==> src/rtl/irq_arb_pkg.sv <==
// rtl/irq_arb_pkg.sv - shared sizes, FSM state type and helpers for the irq pending arbiter
package irq_arb_pkg;

    localparam int N     = 8;
    localparam int IDX_W = 3;

    typedef enum logic {
        IDLE    = 1'b0,
        PRESENT = 1'b1
    } arb_state_t;

    // One-hot N-bit vector with bit idx set; used to clear the accepted pending bit.
    function automatic logic [N-1:0] onehot(input logic [IDX_W-1:0] idx);
        logic [N-1:0] v;
        v      = '0;
        v[idx] = 1'b1;
        return v;
    endfunction

endpackage

==> src/rtl/prio_enc_n.sv <==
// rtl/prio_enc_n.sv - combinational highest-set-bit priority encoder
//
// Purpose: returns the position of the highest set bit of in; idx=0 when none set.
// Ports:
//   in   in   N      candidate bits, bit N-1 has highest priority
//   idx  out  IDX_W  position of the highest set bit
//   any  out  1      at least one bit of in is set
module prio_enc_n #(
    parameter int N     = 8,
    parameter int IDX_W = $clog2(N)
) (
    input  logic [N-1:0]     in,
    output logic [IDX_W-1:0] idx,
    output logic             any
);

    // Ascending scan: a later (higher) set bit overwrites earlier ones.
    always_comb begin
        idx = '0;
        for (int i = 0; i < N; i++) begin
            if (in[i]) begin
                idx = IDX_W'(i);
            end
        end
    end

    assign any = |in;

endmodule

==> src/rtl/irq_pending_arbiter.sv <==
// rtl/irq_pending_arbiter.sv - edge-latched, masked, priority-selected interrupt index stream
//
// Purpose: latches 0->1 transitions on req into pending, selects the highest enabled
// pending line and presents its index with a valid/ready handshake; the pending bit
// clears when the index is accepted.
// Ports:
//   clk        in   1      rising-edge clock
//   rst_n      in   1      synchronous reset, active-low
//   req        in   N      raw level request lines
//   mask       in   N      1 = line may be selected; pending still latches when 0
//   irq_valid  out  1      irq_idx holds a valid selection
//   irq_idx    out  IDX_W  selected line index
//   irq_ready  in   1      consumer accepts on irq_valid & irq_ready
//   pending    out  N      pending register for status readback
module irq_pending_arbiter
    import irq_arb_pkg::*;
(
    input  logic             clk,
    input  logic             rst_n,
    input  logic [N-1:0]     req,
    input  logic [N-1:0]     mask,
    output logic             irq_valid,
    output logic [IDX_W-1:0] irq_idx,
    input  logic             irq_ready,
    output logic [N-1:0]     pending
);

    arb_state_t       state;
    logic [N-1:0]     req_q;
    logic [N-1:0]     req_edge;
    logic [N-1:0]     clr;
    logic             handshake;
    logic [IDX_W-1:0] sel;
    logic             sel_any;

    assign req_edge  = req & ~req_q;
    assign handshake = irq_valid & irq_ready;
    assign clr       = handshake ? onehot(irq_idx) : '0;

    prio_enc_n #(
        .N     (N),
        .IDX_W (IDX_W)
    ) u_prio_enc (
        .in  (pending & mask),
        .idx (sel),
        .any (sel_any)
    );

    always_ff @(posedge clk) begin
        if (!rst_n) begin
            // All-ones history: lines already high when reset releases are not events.
            req_q     <= '1;
            pending   <= '0;
            irq_valid <= 1'b0;
            irq_idx   <= '0;
            state     <= IDLE;
        end else begin
            req_q   <= req;
            // OR-ing the edge after the clear lets a new edge on the accepted bit win.
            pending <= (pending & ~clr) | req_edge;
            case (state)
                IDLE: begin
                    if (sel_any) begin
                        irq_idx   <= sel;
                        irq_valid <= 1'b1;
                        state     <= PRESENT;
                    end
                end
                PRESENT: begin
                    // Index is frozen until accepted, regardless of new edges or mask.
                    if (irq_ready) begin
                        irq_valid <= 1'b0;
                        state     <= IDLE;
                    end
                end
                default: begin
                    irq_valid <= 1'b0;
                    state     <= IDLE;
                end
            endcase
        end
    end

endmodule

==> config.mk <==
export PLATFORM = asap7
export DESIGN_NAME = irq_pending_arbiter
export DESIGN_NICKNAME = d
export VERILOG_FILES = /design/src/rtl/irq_arb_pkg.sv /design/src/rtl/prio_enc_n.sv /design/src/rtl/irq_pending_arbiter.sv
export SDC_FILE = /design/constraint.sdc
export NUM_CORES = 1
export LEC_CHECK = 0
export BUFFER_PORTS_ARGS = -buffer_cell BUFx2_ASAP7_75t_R
export CORE_ASPECT_RATIO = 0.75
export CORE_MARGIN = 1.5
export CORE_UTILIZATION = 40
export CORNER = TC
export DETAILED_ROUTE_END_ITERATION = 10
export PLACE_DENSITY = 0.64
export SLEW_MARGIN = 20
export SYNTH_ARGS = -nofsm -noshare
export SYNTH_HDL_FRONTEND = slang
export SYNTH_SLANG_ARGS = --single-unit
==> constraint.sdc <==
# times in ps, capacitances in fF
create_clock -name clk -period 510 [get_ports clk]
set_clock_uncertainty 10 [all_clocks]
set_input_delay 127.5 -clock clk [delete_from_list [all_inputs] [get_ports clk]]
set_output_delay 127.5 -clock clk [all_outputs]
set_load 0.5 [all_outputs]
======== Yosys cells after proc, flatten, opt, wreduce, memory -nomap -nowiden ========
Cells that the tools add are included.
operators by class
  eq/ne operators ......................... 2
  bitwise operators ....................... 8
  mux-type cells .......................... 16
  order comparisons ....................... 2
  reductions and logical operators ........ 4
operators with widths
  operator              number
  $and A8 B8 Y8         3
  $not A8 Y8            2
  $mux W3               4
  $mux W8               1
  $or A8 B8 Y8          1
  $reduce_or A8 Y1      1
  $mux W1               6
  $lt A3 B4 Y1 const B  1
  $mux W2               2
  $ne A2 B2 Y1 const B  2
  $pmux W1 S2           2
  $reduce_and A2 Y1     2
  $demux W1 S3          1
  $ge A3 B1 Y1 const B  1
  $and A1 B1 Y1         1
  $logic_and A1 B1 Y1   1
  $not A1 Y1            1
storage, ports and cells
  flip-flop bits (word level) ............. 21
  output and inout port bits .............. 12
  input bits .............................. 19
  word-level logic and storage cells ...... 37

======== Depth between registers and ports, before layout ========
Gate-level depths: netlist of run 1.
  depth in word-level cells ............... 8
  mapped depth ............................ 5
  mapped depth without buffers ............ 5

======== Cells and area by module ========
A second synthesis of run 1 with hierarchy kept.
second synthesis, totals
  cells, all modules ...................... 114
  area total of the unflattened synthesis .. 13.749 um^2
by module, submodules not included
  module               seq. area each (um^2)  instances  area each (um^2)  cells an instance
  irq_pending_arbiter  6.124                  1          12.845            104
  prio_enc_n           0.000                  1          0.904             10

======== Worst setup path before layout of run 1 ========
No wires, ideal clock.
  path type ............................... input -> register
  from .................................... input port mask[3]
  to ...................................... register irq_idx[0]
  path slack .............................. 223.6 ps
  required time ........................... 479.8 ps
  setup time .............................. 20.2 ps
  cell stages on the path ................. 4
  path buffers ............................ 0
  arrival time ............................ 256.2 ps
  cell sequence ........................... AO22x2 OR4x2 NAND2x1 OA211x2
between the ends
  longest elaborated chain between the ends .. 6
  elaborated cells between the ends (all ways) .. 8
  classes of those cells .................. mux (5); bitwise (1); reduce/logical (2)
RTL lines
  element                 RTL line                   RTL
  start: declaration      irq_pending_arbiter.sv:21  input logic [N-1:0] mask,
  $and A8 B8 Y8 (*)       irq_pending_arbiter.sv:44  .in (pending & mask),
  $mux W2                 prio_enc_n.sv:21           if (in[i]) begin
  $mux W3 (4 in a row)    prio_enc_n.sv:21
  end signal: assignment  irq_pending_arbiter.sv:64  irq_idx <= sel;
  end: declaration        irq_pending_arbiter.sv:23  output logic [IDX_W-1:0] irq_idx,
Every way passes the cells marked *; elsewhere a longest branch is shown, timed or not.
A chain may end at the register's enable or synchronous reset.

======== Final worst setup path of run 1 ========
  from .................................... register irq_idx[2]
  to ...................................... output port irq_idx[2]
No word-level cell between the ends.

==> results.yml, run 1 <==
status:
  outcome: "complete, no violations"
detailed_routing:
  wl_per_cell_um: 1.76
  avgViaCountPerCell: 6.05
  drt_iter0_markers: 17
  dr.pass1.iters: 3
  wl_m2_um: 114
  dr_wl_m4_um: 24
  drc: 0
  routed_wl_um: 287
  vias: 986
  ant_nets: 0
  dr_wl_m3_um: 123
floorplanning:
  num_io_pins: 31
  die-area_um2: 76.7
  die_y_um: 7.97
  initial_core_util: 0.436
  rows: 17
  die_w_um: 9.63
  core-area_um2: 30.2
synthesis:
  synthTopCellsByArea: "DFFHQNx1, AO22x1, OR2x2"
  yosysSeqAreaShare: 0.465
  synth_async_sr_flop_share: 0
  ys_top_cells_by_count: "DFFHQNx1, OR2x2, INVx1"
  yosysUniqueCellTypes: 22
  synthFlopType: "DFFHQNx1"
  synth_area_per_cell_um2: 0.136
  ys_warn_count: 1
  synth_cells: 97
  netlist_area_um2: 13.2
  yosysMostFrequentCell: "DFFHQNx1"
  synth_top_area_frac: 0.465
  synth_seq_cells: 21
  yosysTopAreaCell: "DFFHQNx1"
  synth_nets: 116
sta:
  fin_crit_sh: 0.620
  final.setup.tns_ps: 0
  hold_violations: 0
  tightest_slew_ps: 92.1
  min_period_ps: 316
  maxSlewViolCount: 0
  rsz0062_at_grt: "false"
  max_clock_freq_mhz: 3160
  timing.hold.ws_ps: 45.1
  max_slew_margin: 0.712
  finalSetupViolCount: 0
critical_path:
  cp-start-kind: "flip-flop"
  required_ps: 373
  r2r_cells: 5
  r2r-end: "irq_idx[1]"
  r2r_start: "pending[6]"
  cp-end-kind: "primary output"
  critPathArrivalTime_ps: 179
  crit_fanout: 6
  r2r_slack_ps: 267
  path_class: "flip-flop to primary output"
final_layout:
  utilization: 0.550
  layoutNonFillerInstCount: 163
  final_nets: 149
  antenna_cells: 0
  drive_gt1_frac: 0.527
  synthToLayoutAreaGrowth_pct: 26.2
power:
  p_leak_nw: 14.4
  power_mw: 0.107
  power_density_nw_per_um2: 6430
  ir_drop_mv: 1.56
clock_network:
  cts_made_buffers: 3
  clk_latency_ps: 48
  cts_tree: "built"
  cts_sinks: 21
  cts_root_buf: "BUFx2"
  clock_path_buffers: 2
  cts.htree.levels: 1
  postCtsSetupBuffers: 0
  cts_hold_buf: 0
  cts.repair.resized: 0
  clk_pin_slew_ps: 37
min_path:
  min-delay-start: "req_q[6]"
  hold_path.class: "flip-flop to flip-flop"
  hold_depth: 2
  hold_end: "pending[6]"
placement:
  gp_congestion: 0.490
  dp_hpwl_um: 224
  dpl.cell_count: 159
  place.port_buffers: 30
global_routing:
  grt_pass1_vias: 929
  grtUsageTotal: 0.0472
  grt_pass1_wl_um: 430
  grt_max_degree: 13
  gr-total-overflow: 0
run:
  drv_cap: 0
[layout by cell type (no fill, tap or decap), types with 3 or more instances in the layout]
cell and instances:
OR5x1 3, OR3x1 4, BUFx2 33, AO22x2 3, OR2x2 9, NAND2x1 4
OA211x2 4, AO21x1 7, INVx3 5, INVx1 8, DFFHQNx1 21, AO22x1 6
AND2x2 7
[cell type report]
type,count,area [um2]
repair buffers,30,2.19
flip-flops and latches,21,6.12
well taps,34,0.991
fillers,167,13.6
inverters,16,0.919
multi-input cells,58,5.99
clock buffers,4,0.423
[registers in the layout, indices dropped and copies added (netlist names)]
signal and flops:
req_q 8, irq_valid 1, state 1, irq_idx 3
pending 8
[report_power, final]
part | internal, mW | total, mW | switching [mW]
combinational | 0.0116 | 0.0212 | 0.00958
sequential | 0.0528 | 0.0564 | 0.00353
clock | 0.0143 | 0.0295 | 0.0152
[critical path: stages (launching register included)]
cell and delay [ps]:
DFFHQNx1 76, INVx1 30, BUFx2 25
[worst max path at each step]
stage,cells after the start,endpoint,start,slack (ps)
2_1_floorplan,4,irq_idx[0],mask[3],224
3_5_place_dp,5,irq_idx[1],mask[2],196
4_1_cts,2,irq_idx[2],irq_idx[2],195
5_1_grt,2,irq_idx[2],irq_idx[2],187
6_report,2,irq_idx[2],irq_idx[2],194
3_3_place_gp,5,irq_idx[1],mask[2],200
[kinds of logic after synthesis]
kind of cell | share of synthesized area
simple gates | 0.216
compound gates | 0.239
flops | 0.465
buf+inv | 0.0808
[stage by stage]
step / worst slack, ps / instance area, um2
after global routing: 187 / 16.6
final: 194 / 16.6
after CTS: 195 / 16.6
after floorplan: 224 / 13.2
after detailed placement: 196 / 16.2
after global placement: 200 / 16.2
[routing by layer]
layer | global-route usage | share of wire | vias to the layer above
M4 | 0.0299 | 0.084 | 23
M5 | 0.0221 | 0.080 | 0
M3 | 0.0835 | 0.43 | 55
M1 | - | - | 399
M2 | 0.0980 | 0.40 | 509
M6 | 0 | 0 | 0
M7 | 0 | 0 | -
Power figures use the tool's default switching activity.
==> inputs of run 2 (changes only) <==
--- a/config.mk
+++ b/config.mk
@@ -11,7 +11,7 @@
 export CORE_UTILIZATION = 40
 export CORNER = TC
 export DETAILED_ROUTE_END_ITERATION = 10
-export PLACE_DENSITY = 0.64
+export PLACE_DENSITY = 0.67
 export SLEW_MARGIN = 20
 export SYNTH_ARGS = -nofsm -noshare
 export SYNTH_HDL_FRONTEND = slang
==> constraint.sdc (replaced) <==
# times in ps, capacitances in fF
create_clock -name clk -period 270 [get_ports clk]
set_clock_uncertainty 10 [all_clocks]
set_input_delay 67.5 -clock clk [delete_from_list [all_inputs] [get_ports clk]]
set_output_delay 67.5 -clock clk [all_outputs]
set_load 0.5 [all_outputs]
==> results.yml, run 2 (synthesized netlist as in run 1, its figures left out) <==
clock_network:
  postCtsSetupBuffers: 0
  cts_root_buf: "BUFx2"
  cts_hold_buf: 0
  clk_latency_ps: 48
  cts.repair.resized: 0
  cts_sinks: 21
  cts_tree: "built"
  cts.htree.levels: 1
  cts_made_buffers: 3
  clk_pin_slew_ps: 38
  clock_path_buffers: 2
floorplanning:
  rows: 17
  die_w_um: 9.63
  die-area_um2: 76.7
  core-area_um2: 30.2
  initial_core_util: 0.436
  die_y_um: 7.97
  num_io_pins: 31
detailed_routing:
  drc: 0
  avgViaCountPerCell: 6.15
  dr.pass1.iters: 3
  wl_per_cell_um: 1.77
  dr_wl_m3_um: 123
  ant_nets: 0
  wl_m2_um: 113
  dr_wl_m4_um: 33
  drt_iter0_markers: 7
  routed_wl_um: 289
  vias: 1002
  highest_layer: "M5"
run:
  drv_cap: 0
power:
  power_mw: 0.201
  power_density_nw_per_um2: 12100
  clkPwrFrac: 0.275
  intPower_mw: 0.149
  p_leak_nw: 14.4
  power_frac_comb: 0.198
  seqPwrFrac: 0.527
  power.net_switching_mw: 0.0526
  ir_drop_mv: 3.16
  swShare: 0.261
min_path:
  hold_depth: 3
  hold_path.class: "input pin to flip-flop"
  hold_end: "pending[6]"
  min-delay-start: "req[6]"
sta:
  hold_violations: 0
  finalSetupViolCount: 0
  final.setup.tns_ps: 0
  tightest_slew_ps: 89.5
  maxSlewViolCount: 0
  min_period_ps: 255
  fin_crit_sh: 0.944
  max_slew_margin: 0.720
  rsz0062_at_grt: "false"
  timing.hold.ws_ps: 24.4
  max_clock_freq_mhz: 3920
global_routing:
  gr-total-overflow: 0
  grt_pass1_wl_um: 461
  grt_pass1_vias: 1000
  grt_max_degree: 13
  grtUsageTotal: 0.0493
final_layout:
  nFillCells: 161
  utilization: 0.550
  drive_gt1_frac: 0.527
  layout_commonest_cell: "BUFx2"
  stdcell_area_um2: 16.6
  final_nets: 149
  reg.largest.list: "pending (8), req_q (8), irq_idx (3)"
  final_cell_mix: "BUFx2, DFFHQNx1, OR2x2, INVx1"
  antenna_cells: 0
  synthToLayoutAreaGrowth_pct: 26.2
critical_path:
  cp-start-kind: "flip-flop"
  crit_fanout: 6
  r2r-end: "irq_idx[1]"
  r2r_start: "pending[6]"
  critPathArrivalTime_ps: 177
  required_ps: 193
  r2r_cells: 5
  cp-end-kind: "primary output"
  r2r_slack_ps: 31
  path_class: "flip-flop to primary output"
placement:
  dp_hpwl_um: 235
  placed_area_um2: 16.2
  place.port_buffers: 30
  gp_congestion: 0.493
status:
  outcome: "complete, no violations"
run 2: cell counts in the layout (fill, tap and decap cells not counted):
Identical to the previous run, type by type.
run 2: worst max-delay path by stage:
stage | from | depth (start not counted) | endpoint
6_report | irq_idx[1] | 2 | irq_idx[1]
5_1_grt | irq_idx[1] | 2 | irq_idx[1]
4_1_cts | irq_idx[1] | 2 | irq_idx[1]
3_5_place_dp | mask[6] | 5 | irq_idx[1]
3_3_place_gp | mask[2] | 5 | irq_idx[1]
2_1_floorplan | pending[6] | 5 | irq_idx[0]
run 2: final cells by class:
class	instances	area (um2)	area share
timing repair buffer	30	2.19	0.131
sequential	21	6.12	0.368
tap	34	0.991	0.0596
inverter	16	0.919	0.0552
multi-input combinational	58	5.99	0.360
clock buffer	4	0.423	0.0254
run 2: worst max-delay path, stage by stage (launching register included):
cell and delay [ps]:
DFFHQNx1 74, INVx1 29, BUFx2 25
run 2: per-stage QoR:
stage	worst slack (ps)	instances
2_1_floorplan	41.2	97
3_3_place_gp	20.2	159
3_5_place_dp	16.9	159
4_1_cts	16.1	163
5_1_grt	9.49	163
6_report	15.2	163
run 2: metal layers:
layer | vias to the layer above | GRT usage
M7 | - | 0
M6 | 0 | 0
M5 | 0 | 0.0192
M4 | 17 | 0.0332
M3 | 56 | 0.0957
M2 | 530 | 0.0945
M1 | 399 | -
run 2: power groups by stage:
| stage | combinational [mW] | sequential (mW) | clock (mW) |
|---|---|---|---|
| 5_1_grt | 0.0422 | 0.106 | 0.0586 |
| 3_5_place_dp | 0.0401 | 0.110 | 0 |
| 4_1_cts | 0.0403 | 0.106 | 0.0559 |
| 2_1_floorplan | 0.0271 | 0.109 | 0 |
| 6_report | 0.0398 | 0.106 | 0.0554 |
| 3_3_place_gp | 0.0398 | 0.110 | 0 |
==> inputs of run 3 (changes only) <==
--- a/config.mk
+++ b/config.mk
@@ -6,7 +6,6 @@
 export NUM_CORES = 1
 export LEC_CHECK = 0
 export BUFFER_PORTS_ARGS = -buffer_cell BUFx2_ASAP7_75t_R
-export CORE_ASPECT_RATIO = 0.75
 export CORE_MARGIN = 1.5
 export CORE_UTILIZATION = 40
 export CORNER = TC
==> results.yml, run 3 (synthesized netlist as in run 1, its figures left out) <==
critical_path:
  r2r_slack_ps: 32
  required_ps: 193
  r2r_cells: 5
  cp-end-kind: "primary output"
  cp-start-kind: "flip-flop"
  r2r_start: "pending[6]"
  critPathArrivalTime_ps: 176
  crit_fanout: 6
  r2r-end: "irq_idx[0]"
  crit_start: "irq_idx[1]"
  path_class: "flip-flop to primary output"
sta:
  tightest_slew_ps: 88.9
  hold_violations: 0
  maxSlewViolCount: 0
  final.setup.tns_ps: 0
  setup_slack_ps: 16.5
  fin_crit_sh: 0.939
  min_period_ps: 253
  finalSetupViolCount: 0
  max_clock_freq_mhz: 3950
  rsz0062_at_grt: "false"
  max_slew_margin: 0.722
  timing.hold.ws_ps: 24.4
global_routing:
  grt_max_degree: 13
  grtUsageTotal: 0.0443
  gr-total-overflow: 0
  grt_pass1_vias: 916
  grt_pass1_wl_um: 434
floorplanning:
  core-area_um2: 30.9
  die-area_um2: 76.4
  die_y_um: 8.74
  num_io_pins: 31
  initial_core_util: 0.426
  rows: 20
  die_w_um: 8.74
power:
  swShare: 0.275
  power_frac_comb: 0.210
  power_mw: 0.189
  seqPwrFrac: 0.562
  power_density_nw_per_um2: 11300
  clkPwrFrac: 0.228
  p_leak_nw: 14.2
  ir_drop_mv: 4.77
  power.net_switching_mw: 0.0520
  intPower_mw: 0.137
min_path:
  min-delay-start: "req[0]"
  hold_path.class: "input pin to flip-flop"
  hold_end: "pending[0]"
  hold_depth: 3
placement:
  place.port_buffers: 30
  gp_congestion: 0.492
  pre_cts_slack_ps: 16.1
  dp_hpwl_um: 219
  placed_area_um2: 16.4
  dpl.cell_count: 165
final_layout:
  layout_commonest_cell: "BUFx2"
  nFillCells: 183
  final_nets: 149
  antenna_cells: 0
  drive_gt1_frac: 0.527
  synthToLayoutAreaGrowth_pct: 26.6
  final_cell_mix: "BUFx2, DFFHQNx1, OR2x2, INVx1"
  reg.largest.list: "pending (8), req_q (8), irq_idx (3)"
  utilization: 0.540
  stdcell_area_um2: 16.7
  layoutNonFillerInstCount: 169
clock_network:
  cts_root_buf: "BUFx2"
  cts_hold_buf: 0
  postCtsSetupBuffers: 0
  clk_pin_slew_ps: 35
  cts_tree: "built"
  cts_sinks: 21
  cts.htree.levels: 1
  cts.repair.resized: 0
  clk_latency_ps: 48
  cts_made_buffers: 3
  clock_path_buffers: 2
detailed_routing:
  dr.pass1.iters: 3
  drt_iter0_markers: 30
  vias: 989
  drc: 0
  routed_wl_um: 274
  avgViaCountPerCell: 5.85
  ant_nets: 0
  wl_per_cell_um: 1.62
status:
  outcome: "complete, no violations"
run:
  drv_cap: 0
run 3: critical path, stage by stage, from the launching register on:
cell and delay [ps]:
DFFHQNx1 75, INVx1 28, BUFx2 24
run 3: final cells by class:
cell class	count	area [um2]	area share
timing repair buffer	30	2.19	0.131
multi-input combinational	58	5.99	0.359
inverter	16	0.919	0.0551
tap	40	1.17	0.0699
sequential	21	6.12	0.367
clock buffer	4	0.292	0.0175
run 3: worst max-delay path by stage:
stage                      end  slack [ps]  cells past startpoint
global placement    irq_idx[1]          20                      5
floorplan           irq_idx[0]          41                      5
global route        irq_idx[1]           8                      2
finish              irq_idx[1]          17                      2
CTS                 irq_idx[1]          17                      2
detailed placement  irq_idx[0]          16                      5
run 3: power groups by stage:
stage / Combinational [mW] / Clock, mW / Sequential (mW)
2_1_floorplan: 0.0271 / 0 / 0.109
3_3_place_gp: 0.0394 / 0 / 0.110
3_5_place_dp: 0.0398 / 0 / 0.110
4_1_cts: 0.0400 / 0.0434 / 0.106
5_1_grt: 0.0420 / 0.0457 / 0.107
6_report: 0.0397 / 0.0431 / 0.106
run 3: per-layer routing:
metal	wire length, um	global-route usage	vias up
M4	28	0.0223	20
M1	-	-	399
M7	0	0	-
M3	115	0.0797	54
M5	22	0.0252	0
M2	108	0.0924	516
M6	0	0	0
